[config.mk]
export PLATFORM = ihp-sg13g2
export DESIGN_NAME = imem_arbiter_flat
export DESIGN_NICKNAME = d
export VERILOG_FILES = /design/src/rtl/imem_arbiter_if.sv /design/src/rtl/imem_arbiter.sv /design/src/flat_wrapper.sv
export SDC_FILE = /design/constraint.sdc
export NUM_CORES = 1
export LEC_CHECK = 0
export ABC_AREA = 1
export BUFFER_PORTS_ARGS = -buffer_cell sg13g2_buf_2
export CAP_MARGIN = 20
export CORE_MARGIN = 18
export CORE_UTILIZATION = 33
export CTS_CLUSTER_SIZE = 7
export DETAILED_ROUTE_END_ITERATION = 7
export PLACE_DENSITY = 0.83
export SYNTH_ARGS = -nofsm -noshare
export SYNTH_HDL_FRONTEND = slang
export SYNTH_SLANG_ARGS = --single-unit
[constraint.sdc]
create_clock -name clk -period 1.2 [get_ports clk]
set_clock_uncertainty 0.2 [all_clocks]
set_input_delay 0.12 -clock clk [delete_from_list [all_inputs] [get_ports clk]]
set_output_delay 0.12 -clock clk [all_outputs]
set_load 0.03 [all_outputs]
[src/rtl/imem_arbiter_if.sv]
// imem_arbiter_if: groups the fetch port, the debug port and the memory-array port
// of the instruction-memory arbiter. The slave modport is the arbiter's view; the
// master modport is the view of the surrounding fetch/debug/memory environment.
interface imem_arbiter_if #(
    parameter int unsigned ADDR_WIDTH = 11
);
    // Fetch port
    logic                  f_req;
    logic [31:0]           f_addr;
    logic                  f_gnt;
    logic                  f_rvalid;
    logic [31:0]           f_rdata;
    logic                  f_err;

    // Debug port
    logic                  d_req;
    logic                  d_we;
    logic [31:0]           d_addr;
    logic [31:0]           d_wdata;
    logic                  d_gnt;
    logic                  d_rvalid;
    logic [31:0]           d_rdata;
    logic                  d_err;

    // Memory array port
    logic                  m_en;
    logic                  m_we;
    logic [ADDR_WIDTH-1:0] m_addr;
    logic [31:0]           m_wdata;
    logic [31:0]           m_rdata;

    modport slave (
        input  f_req, f_addr, d_req, d_we, d_addr, d_wdata, m_rdata,
        output f_gnt, f_rvalid, f_rdata, f_err,
        output d_gnt, d_rvalid, d_rdata, d_err,
        output m_en, m_we, m_addr, m_wdata
    );

    modport master (
        output f_req, f_addr, d_req, d_we, d_addr, d_wdata, m_rdata,
        input  f_gnt, f_rvalid, f_rdata, f_err,
        input  d_gnt, d_rvalid, d_rdata, d_err,
        input  m_en, m_we, m_addr, m_wdata
    );
endinterface

[src/rtl/imem_arbiter.sv]
// imem_arbiter: shares a single-port, registered-read instruction memory between the
// fetch stage and the debug interface. Fetch has priority; a saturating streak counter
// forces a waiting debug request through after MAX_STREAK contended fetch wins.
// Illegal addresses are granted but answered with an error and no memory access.
// Optional feature macro: IMEM_DEBUG_WRITE_EN (when undefined, debug writes are
// rejected as illegal and the memory is never written).
module imem_arbiter #(
    parameter int unsigned ADDR_WIDTH = 11,
    parameter int unsigned MAX_STREAK = 4
) (
    input logic          clk,
    input logic          reset,
    imem_arbiter_if.slave bus
);
    localparam int unsigned STREAK_W = $clog2(MAX_STREAK + 1);
    localparam logic [STREAK_W-1:0] STREAK_MAX = STREAK_W'(MAX_STREAK);

    // Word aligned and inside the 2^ADDR_WIDTH word window
    function automatic logic addr_legal(input logic [31:0] addr);
        return (addr[1:0] == 2'b00) && ((addr >> (ADDR_WIDTH + 2)) == 32'd0);
    endfunction

    logic                f_win;
    logic                d_win;
    logic                f_ok;
    logic                d_ok;
    logic                gnt_err;
    logic [STREAK_W-1:0] streak;
    logic [STREAK_W-1:0] streak_next;

    logic                rsp_valid;
    logic                rsp_debug;
    logic                rsp_read;
    logic                rsp_err;
    logic [31:0]         rsp_data;

    // Legality of each requester's access
    always_comb begin
        f_ok = addr_legal(bus.f_addr);
`ifdef IMEM_DEBUG_WRITE_EN
        d_ok = addr_legal(bus.d_addr);
`else
        // Without write support a debug write is just another illegal access
        d_ok = addr_legal(bus.d_addr) && !bus.d_we;
`endif
    end

    // Arbitration: fetch wins contention until the streak limit is reached
    always_comb begin
        f_win = 1'b0;
        d_win = 1'b0;
        if (!reset) begin
            if (bus.f_req && bus.d_req) begin
                if (streak == STREAK_MAX) begin
                    d_win = 1'b1;
                end else begin
                    f_win = 1'b1;
                end
            end else begin
                f_win = bus.f_req;
                d_win = bus.d_req;
            end
        end
        gnt_err = 1'b0;
        if (f_win) begin
            gnt_err = !f_ok;
        end else if (d_win) begin
            gnt_err = !d_ok;
        end
    end

    // Memory-side drive from the winner; illegal winners never touch the array
    always_comb begin
        bus.m_en    = (f_win && f_ok) || (d_win && d_ok);
`ifdef IMEM_DEBUG_WRITE_EN
        bus.m_we    = d_win && d_ok && bus.d_we;
`else
        bus.m_we    = 1'b0;
`endif
        bus.m_addr  = d_win ? bus.d_addr[ADDR_WIDTH+1:2] : bus.f_addr[ADDR_WIDTH+1:2];
        bus.m_wdata = d_win ? bus.d_wdata : 32'd0;
    end

    // Streak next-state: counts contended fetch wins, saturating at the limit
    always_comb begin
        streak_next = streak;
        if (d_win || !bus.d_req) begin
            streak_next = '0;
        end else if (f_win && (streak != STREAK_MAX)) begin
            streak_next = streak + 1'b1;
        end
    end

    // Streak counter register
    always_ff @(posedge clk) begin
        if (reset) begin
            streak <= '0;
        end else begin
            streak <= streak_next;
        end
    end

    // Response bookkeeping latched on every grant
    always_ff @(posedge clk) begin
        if (reset) begin
            rsp_valid <= 1'b0;
            rsp_debug <= 1'b0;
            rsp_read  <= 1'b0;
            rsp_err   <= 1'b0;
        end else begin
            rsp_valid <= f_win || d_win;
            rsp_debug <= d_win;
            rsp_read  <= !(d_win && bus.d_we);
            rsp_err   <= gnt_err;
        end
    end

    // Grants and responses; reset masks a response still in flight from before it
    always_comb begin
        rsp_data     = (rsp_valid && rsp_read && !rsp_err) ? bus.m_rdata : 32'd0;
        bus.f_gnt    = f_win;
        bus.d_gnt    = d_win;
        bus.f_rvalid = !reset && rsp_valid && !rsp_debug;
        bus.d_rvalid = !reset && rsp_valid && rsp_debug;
        bus.f_err    = bus.f_rvalid && rsp_err;
        bus.d_err    = bus.d_rvalid && rsp_err;
        bus.f_rdata  = bus.f_rvalid ? rsp_data : 32'd0;
        bus.d_rdata  = bus.d_rvalid ? rsp_data : 32'd0;
    end
endmodule
[src/flat_wrapper.sv]
// flat-port wrapper written by rule: the top's interface ports become plain ports
module imem_arbiter_flat 
#(
    parameter int unsigned ADDR_WIDTH = 11,
    parameter int unsigned MAX_STREAK = 4
)
  (clk, reset, bus_f_req, bus_f_addr, bus_d_req, bus_d_we, bus_d_addr, bus_d_wdata, bus_m_rdata, bus_f_gnt, bus_f_rvalid, bus_f_rdata, bus_f_err, bus_d_gnt, bus_d_rvalid, bus_d_rdata, bus_d_err, bus_m_en, bus_m_we, bus_m_addr, bus_m_wdata);
  imem_arbiter_if #(.ADDR_WIDTH(ADDR_WIDTH)) bus_i ();
  input logic clk;
  input logic reset;
  input wire logic [$bits(bus_i.f_req)-1:0] bus_f_req;
  input wire logic [$bits(bus_i.f_addr)-1:0] bus_f_addr;
  input wire logic [$bits(bus_i.d_req)-1:0] bus_d_req;
  input wire logic [$bits(bus_i.d_we)-1:0] bus_d_we;
  input wire logic [$bits(bus_i.d_addr)-1:0] bus_d_addr;
  input wire logic [$bits(bus_i.d_wdata)-1:0] bus_d_wdata;
  input wire logic [$bits(bus_i.m_rdata)-1:0] bus_m_rdata;
  output wire logic [$bits(bus_i.f_gnt)-1:0] bus_f_gnt;
  output wire logic [$bits(bus_i.f_rvalid)-1:0] bus_f_rvalid;
  output wire logic [$bits(bus_i.f_rdata)-1:0] bus_f_rdata;
  output wire logic [$bits(bus_i.f_err)-1:0] bus_f_err;
  output wire logic [$bits(bus_i.d_gnt)-1:0] bus_d_gnt;
  output wire logic [$bits(bus_i.d_rvalid)-1:0] bus_d_rvalid;
  output wire logic [$bits(bus_i.d_rdata)-1:0] bus_d_rdata;
  output wire logic [$bits(bus_i.d_err)-1:0] bus_d_err;
  output wire logic [$bits(bus_i.m_en)-1:0] bus_m_en;
  output wire logic [$bits(bus_i.m_we)-1:0] bus_m_we;
  output wire logic [$bits(bus_i.m_addr)-1:0] bus_m_addr;
  output wire logic [$bits(bus_i.m_wdata)-1:0] bus_m_wdata;
  assign bus_i.f_req = bus_f_req;
  assign bus_i.f_addr = bus_f_addr;
  assign bus_i.d_req = bus_d_req;
  assign bus_i.d_we = bus_d_we;
  assign bus_i.d_addr = bus_d_addr;
  assign bus_i.d_wdata = bus_d_wdata;
  assign bus_i.m_rdata = bus_m_rdata;
  assign bus_f_gnt = bus_i.f_gnt;
  assign bus_f_rvalid = bus_i.f_rvalid;
  assign bus_f_rdata = bus_i.f_rdata;
  assign bus_f_err = bus_i.f_err;
  assign bus_d_gnt = bus_i.d_gnt;
  assign bus_d_rvalid = bus_i.d_rvalid;
  assign bus_d_rdata = bus_i.d_rdata;
  assign bus_d_err = bus_i.d_err;
  assign bus_m_en = bus_i.m_en;
  assign bus_m_we = bus_i.m_we;
  assign bus_m_addr = bus_i.m_addr;
  assign bus_m_wdata = bus_i.m_wdata;
  imem_arbiter #(.ADDR_WIDTH(ADDR_WIDTH), .MAX_STREAK(MAX_STREAK)) u_core (.clk(clk), .reset(reset), .bus(bus_i));
endmodule
==> results.py, run 1 <==
metrics = {
    "placed_design": {
        "io_buffer_count": 246,
        "placed_cells": 539,
        "gp_congestion": 0.622,
        "hpwl_mm": 11.2,
    },
    "sta": {
        "worstEpCategory": "primary output",
        "postGrtWorstEndpoint": "bus_d_rdata[12]",
    },
    "die": {
        "ioPinCount": 248,
        "placementRows": 23,
        "die_x_um": 125,
        "initial_core_util_pct": 33.9,
        "die_h_um": 125,
    },
    "synth": {
        "synth_cell_type_count": 21,
        "ys_seq_area_share_pct": 13.2,
        "ys_warn_count": 1,
        "synth_area_per_cell_um2": 9.59,
        "synth_cells": 271,
        "synth.cell_area_um2": 2600,
        "synth_seq_cells": 7,
    },
    "run_status": {
        "stop_stage": "global routing",
        "outcome": "did not finish",
        "error": "[ERROR DPL-0038] Utilization greater than 100%, impossible to legalize",
    },
    "clocking": {
        "cts_sinks": 7,
        "cts_buffers": 3,
        "cts_root_buffer": "buf_4",
        "cts.path.max_buffers": 2,
        "h-tree-depth": 1,
    },
    "grt": {
        "grt_max_degree": 9,
    },
}
-- repair_timing --
| item | CTS |
|---|---|
| gates resized for setup | 219 |
| setup endpoints to repair | 110 |
| setup buffers | 22 |
| pin swaps | 39 |
| hold endpoints to repair | 5 |
| hold buffers | 4 |
-- logic make-up after synthesis --
kind of cell | count (synthesis) | synth area share (%)
xor+xnor | 1 | 0.558
simple gates | 173 | 56.7
other cells | 2 | 0.558
buf+inv | 74 | 24.1
compound gates | 14 | 4.88
flops | 7 | 13.2
-- cell usage after synthesis (all sizes together) --
cell type	count	area, µm²
dfrbpq	7	343
xnor2	1	14.5
nand2b	1	9.07
nor2	32	236
nand2	33	250
buf	21	339
o21ai	12	109
nand3	5	45.4
inv	53	288
a21oi	2	18.1
tielo	1	7.26
tiehi	1	7.26
nor2b	36	327
nor3	66	606
-- metrics by stage --
stage | hold WS (ns) | TNS [ns] | worst slack [ns] | instance area, µm² | util, %
after global placement | 0.0677 | 0 | 0.0519 | 4910 | 63.9
after floorplan | -0.0273 | -3.55 | -0.120 | 2640 | -
after CTS | 0.0284 | -10.42 | -0.152 | 7040 | 91.6
after detailed placement | 0.0780 | -0.0132 | -0.0115 | 4910 | 63.9
==> inputs of run 2 (changes only) <==
--- a/config.mk
+++ b/config.mk
@@ -9,10 +9,9 @@
 export BUFFER_PORTS_ARGS = -buffer_cell sg13g2_buf_2
 export CAP_MARGIN = 20
 export CORE_MARGIN = 18
-export CORE_UTILIZATION = 33
-export CTS_CLUSTER_SIZE = 7
+export CORE_UTILIZATION = 20
 export DETAILED_ROUTE_END_ITERATION = 7
-export PLACE_DENSITY = 0.83
+export PLACE_DENSITY_LB_ADDON = 0.15
 export SYNTH_ARGS = -nofsm -noshare
 export SYNTH_HDL_FRONTEND = slang
 export SYNTH_SLANG_ARGS = --single-unit
==> results.py, run 2 <==
metrics = {
    "synth": {
        "synth_area_per_cell_um2": 9.59,
        "synthXorXnorAreaFrac_pct": 0.558,
        "synth_top_area_cell": "nor3_1",
        "synth_comb_area_leader": "simple AND/OR/NAND/NOR gates",
        "muxShareOfSynthArea_pct": 0,
        "synth.most_common_cell": "nor3_1",
        "synth_compound_area_share_pct": 4.88,
        "ys_warn_count": 1,
        "synth_top_area_share_pct": 22.7,
        "synth_common_cells": "nor3_1 (65), inv_1 (53), nor2b_1 (36), nor2_1 (31), nand2_1 (30)",
        "synth_seq_cells": 7,
        "synthSimpleGateAreaFrac_pct": 56.7,
        "ys.flop_type": "dfrbpq_1",
        "synth.cell_area_um2": 2600,
        "ys_seq_area_share_pct": 13.2,
        "synth_cell_type_count": 21,
        "synth_area_leaders": "nor3_1 (23%), dfrbpq_1 (13%), nor2b_1 (13%)",
        "synth_cells": 271,
    },
    "run_status": {
        "violations": "negative hold slack, negative setup slack",
        "outcome": "finished with violations",
    },
    "die": {
        "ioPinCount": 248,
        "die_h_um": 150,
        "initial_core_util_pct": 20.8,
        "dieArea_um2": 22500,
        "placementRows": 29,
        "tap_cells": 0,
        "die_x_um": 150,
        "coreArea_um2": 12500,
    },
    "drt": {
        "drt_iter0_markers": 184,
        "drcViolationCount": 0,
        "viasPerCell": 4.74,
        "dr.pass1.iters": 4,
        "drtAntennaViolNets": 0,
        "wl_mm": 15.5,
        "vias": 2701,
        "routedWlPerCell_um": 27.2,
    },
    "sta": {
        "drv_slew": 0,
        "setup_viol": 110,
        "max_freq_ghz": 0.738,
        "tns_ns": -10.06,
        "hold_viol": 1,
        "period_minus_slack_ns": 1.35,
        "max_slew_margin_pct": 93.7,
        "fanout_violations": 0,
        "setup_slack_ns": -0.155,
        "finalCritPeriodShare_pct": 113,
        "tightest_slew_ns": 0.158,
        "rsz0062_at_grt": "yes",
        "worst_hold_slack_ns": -0.000790,
    },
    "critical_path": {
        "r2r_slack_ns": 0.06,
        "required_ns": 0.88,
        "rr_startpoint": "u_core.streak[0]$_SDFFE_PP0P_",
        "worstPathMaxFanout": 6,
        "slowest_delay_ns": 0.20,
        "worst_setup_path_start_kind": "flop",
        "r2r-end": "u_core.rsp_err$_SDFF_PP0_",
        "end_kind": "output pin",
        "cp.arrival_ns": 1.03,
        "crit_chain": "inv_2 > nor3_2 > inv_4 > buf_8 > nor3_2 > buf_8",
        "crit_slowest_cell": "dfrbpq_2",
        "critPathKind": "flop to output pin",
        "rr_worst_depth": 10,
    },
    "clocking": {
        "cts.path.max_buffers": 2,
        "cts_root_buffer": "buf_4",
        "cts_tree": "done",
        "cts_buffers": 3,
        "clk_latency_ns": 0.16,
        "h-tree-depth": 1,
        "cts_sinks": 7,
        "path_clk_slew_ns": 0.04,
    },
    "final_layout": {
        "fin_nets": 704,
        "nFillCells": 720,
        "largest_register": "u_core.streak",
        "drive_gt1_share_pct": 66.3,
        "n_antenna_cell": 0,
        "final-instance-count-excl-fill": 570,
        "largest_reg_flops": 3,
        "final_common_cell": "buf_2",
        "syn_to_final_growth_pct": 169,
        "layout_common_cells": "buf_2 (200), nor3_2 (65), buf_8 (59)",
    },
    "worst_hold_path": {
        "hold-path-endpoint": "u_core.rsp_valid$_SDFF_PP0_",
        "hp-start": "reset",
        "hp-class": "input pin to flop",
        "min_path_cells": 3,
    },
    "grt": {
        "use_metal4_pct": 0,
        "grt_pass1_wl_mm": 18.8,
        "grt_max_degree": 9,
        "grt.busiest_layer": "Metal2",
        "overflow": 0,
        "grt.metal2_usage_pct": 19.5,
        "grtUsageTotal_pct": 7.37,
        "grt_pass1_vias": 2653,
        "use_metal3_pct": 10.9,
        "antenna_found_initial": 0,
    },
    "placed_design": {
        "hpwl_mm": 11.8,
        "io_buffer_count": 246,
        "placed_cells": 549,
        "pre_cts_slack_ns": -0.00586,
        "gp_congestion": 0.612,
    },
    "power": {
        "p_clk_share_pct": 13.4,
        "p_sw_uw": 359,
        "p_int_uw": 770,
        "p_seq_share_pct": 29.2,
        "combPwrFrac_pct": 57.5,
        "p_per_area_nw_per_um2": 161,
        "leakagePower_nw": 423,
        "peakVddDrop_mv": 1.45,
        "switching_share_pct": 31.8,
    },
    "job": {
        "cap_violations": 0,
    },
}
==> run 2: cell counts after synthesis <==
No cell type changed its count.
==> run 2: cell type report <==
class                      instances  area (µm²)  area share, %
clock buffer                       3        43.5          0.622
clock inverter                     1        5.44         0.0778
inverter                          53         308           4.41
multi-input combinational        188        2130           30.4
sequential                         7         348           4.98
tie                                8        58.1          0.830
timing repair buffer             310        4100           58.6
==> run 2: worst max path at each step <==
stage                                  start               to  slack (ns)  cells after the start
6_report         u_core.rsp_valid$_SDFF_PP0_   bus_f_rdata[1]       -0.15                      6
2_1_floorplan    u_core.rsp_valid$_SDFF_PP0_  bus_f_rdata[22]       -0.12                      5
4_1_cts        u_core.streak[0]$_SDFFE_PP0P_   bus_m_wdata[2]       -0.15                      8
5_1_grt        u_core.streak[0]$_SDFFE_PP0P_  bus_m_wdata[10]       -0.23                      8
3_3_place_gp     u_core.rsp_valid$_SDFF_PP0_   bus_f_rdata[8]      -0.009                      6
3_5_place_dp     u_core.rsp_valid$_SDFF_PP0_   bus_f_rdata[4]      -0.006                      6
==> run 2: what timing repair did <==
action,CTS,global route
setup buffers,13,5
endpoints found under the setup margin,111,115
hold buffers,5,0
endpoints found under the hold margin,5,0
gates resized for setup,54,182
pin swaps,2,23
==> run 2: kinds of logic after synthesis <==
| group | count (synthesis) |
|---|---|
| other | 2 |
| xor gates and xnor gates | 1 |
| DFF | 7 |
| buffers and inverters | 74 |
| AOI/OAI and AO/OA | 14 |
| and+or+nand+nor | 173 |
==> run 2: stage by stage <==
step / total power, mW / area [µm²] / util (%)
after floorplan: 0.561 / 2640 / -
after global placement: 0.782 / 4960 / 39.8
after detailed placement: 0.784 / 4960 / 39.8
after CTS: 1.02 / 5580 / 44.7
after global routing: 1.19 / 7000 / 56.1
final: 1.13 / 7000 / 56.1
==> run 2: layer usage <==
metal   up-vias  routed length [µm]
Metal5        -                   0
Metal4        0                 193
Metal3       38                5620
Metal2     1230                9700
Metal1     1433                   -
==> run 2: critical path: cells and delay by family (launching register included) <==
family / cells / cell delay [ns]
buffers and inverters: 4 / 0.39
and+or+nand+nor: 2 / 0.28
DFF: 1 / 0.20
==> run 2: power groups by stage <==
stage | registers (mW) | logic, mW | clock network, mW
2_1_floorplan | 0.330 | 0.231 | 0
3_3_place_gp | 0.330 | 0.452 | 0
3_5_place_dp | 0.330 | 0.454 | 0
4_1_cts | 0.327 | 0.530 | 0.159
5_1_grt | 0.330 | 0.690 | 0.173
6_report | 0.329 | 0.649 | 0.151
Note: power is estimated with default switching activity, not from simulation.
==> inputs of run 3 (changes only) <==
--- a/config.mk
+++ b/config.mk
@@ -8,9 +8,9 @@
 export ABC_AREA = 1
 export BUFFER_PORTS_ARGS = -buffer_cell sg13g2_buf_2
 export CAP_MARGIN = 20
-export CORE_MARGIN = 18
-export CORE_UTILIZATION = 20
+export CORE_AREA = 18 18 109 112
 export DETAILED_ROUTE_END_ITERATION = 7
+export DIE_AREA = 0 0 127 130
 export PLACE_DENSITY_LB_ADDON = 0.15
 export SYNTH_ARGS = -nofsm -noshare
 export SYNTH_HDL_FRONTEND = slang
==> results.py, run 3 <==
metrics = {
    "run_status": {
        "outcome": "did not finish",
        "stop_stage": "global routing",
        "error": "[ERROR DPL-0033] detailed placement checks failed during check placement.",
    },
    "synth": {
        "ys_warn_count": 1,
        "synth_seq_cells": 7,
        "ys.flop_type": "dfrbpq_1",
        "synth_area_per_cell_um2": 9.59,
        "synth_cell_type_count": 21,
        "ys_seq_area_share_pct": 13.2,
        "synth_common_cells": "nor3_1 (65), inv_1 (53), nor2b_1 (36), nor2_1 (31), nand2_1 (30)",
        "synth_area_leaders": "nor3_1 (23%), dfrbpq_1 (13%), nor2b_1 (13%)",
        "synth_cells": 271,
        "synth.cell_area_um2": 2600,
        "synth_top_area_share_pct": 22.7,
        "synth.most_common_cell": "nor3_1",
        "synth_top_area_cell": "nor3_1",
    },
    "clocking": {
        "cts_sinks": 7,
        "cts_root_buffer": "buf_4",
        "h-tree-depth": 1,
        "cts_buffers": 3,
        "cts.path.max_buffers": 2,
    },
    "placed_design": {
        "io_buffer_count": 246,
        "gp_congestion": 0.607,
        "placed_cells": 536,
        "place_area_um2": 4880,
        "hpwl_mm": 11.5,
    },
    "die": {
        "ioPinCount": 248,
        "placementRows": 24,
        "die_h_um": 130,
        "initial_core_util_pct": 31.6,
        "die_x_um": 127,
    },
    "grt": {
        "grt_max_degree": 9,
        "antenna_found_initial": 0,
    },
    "sta": {
        "worstEpCategory": "primary output",
        "postGrtWorstEndpoint": "bus_m_addr[7]",
    },
}
run 3: cell counts after synthesis:
No cell type changed its count.
run 3: repair_timing:
item	CTS
endpoints found under the hold margin	5
hold buffers	4
pin swaps	39
resized for setup	202
setup buffers	15
setup endpoints to repair	107
run 3: cell families after synthesis:
| logic type | share of synthesized area, % |
|---|---|
| and+or+nand+nor | 56.7 |
| buffers and inverters | 24.1 |
| AOI/OAI and AO/OA | 4.88 |
| DFF | 13.2 |
| other | 0.558 |
| xor gates and xnor gates | 0.558 |
run 3: through the flow:
stage               setup slack [ns]  setup TNS (ns)  hold WS (ns)
CTS                           -0.176          -10.20        0.0239
global placement              0.0329               0        0.0746
detailed placement           -0.0206          -0.128        0.0790
floorplan                     -0.120           -3.55       -0.0273
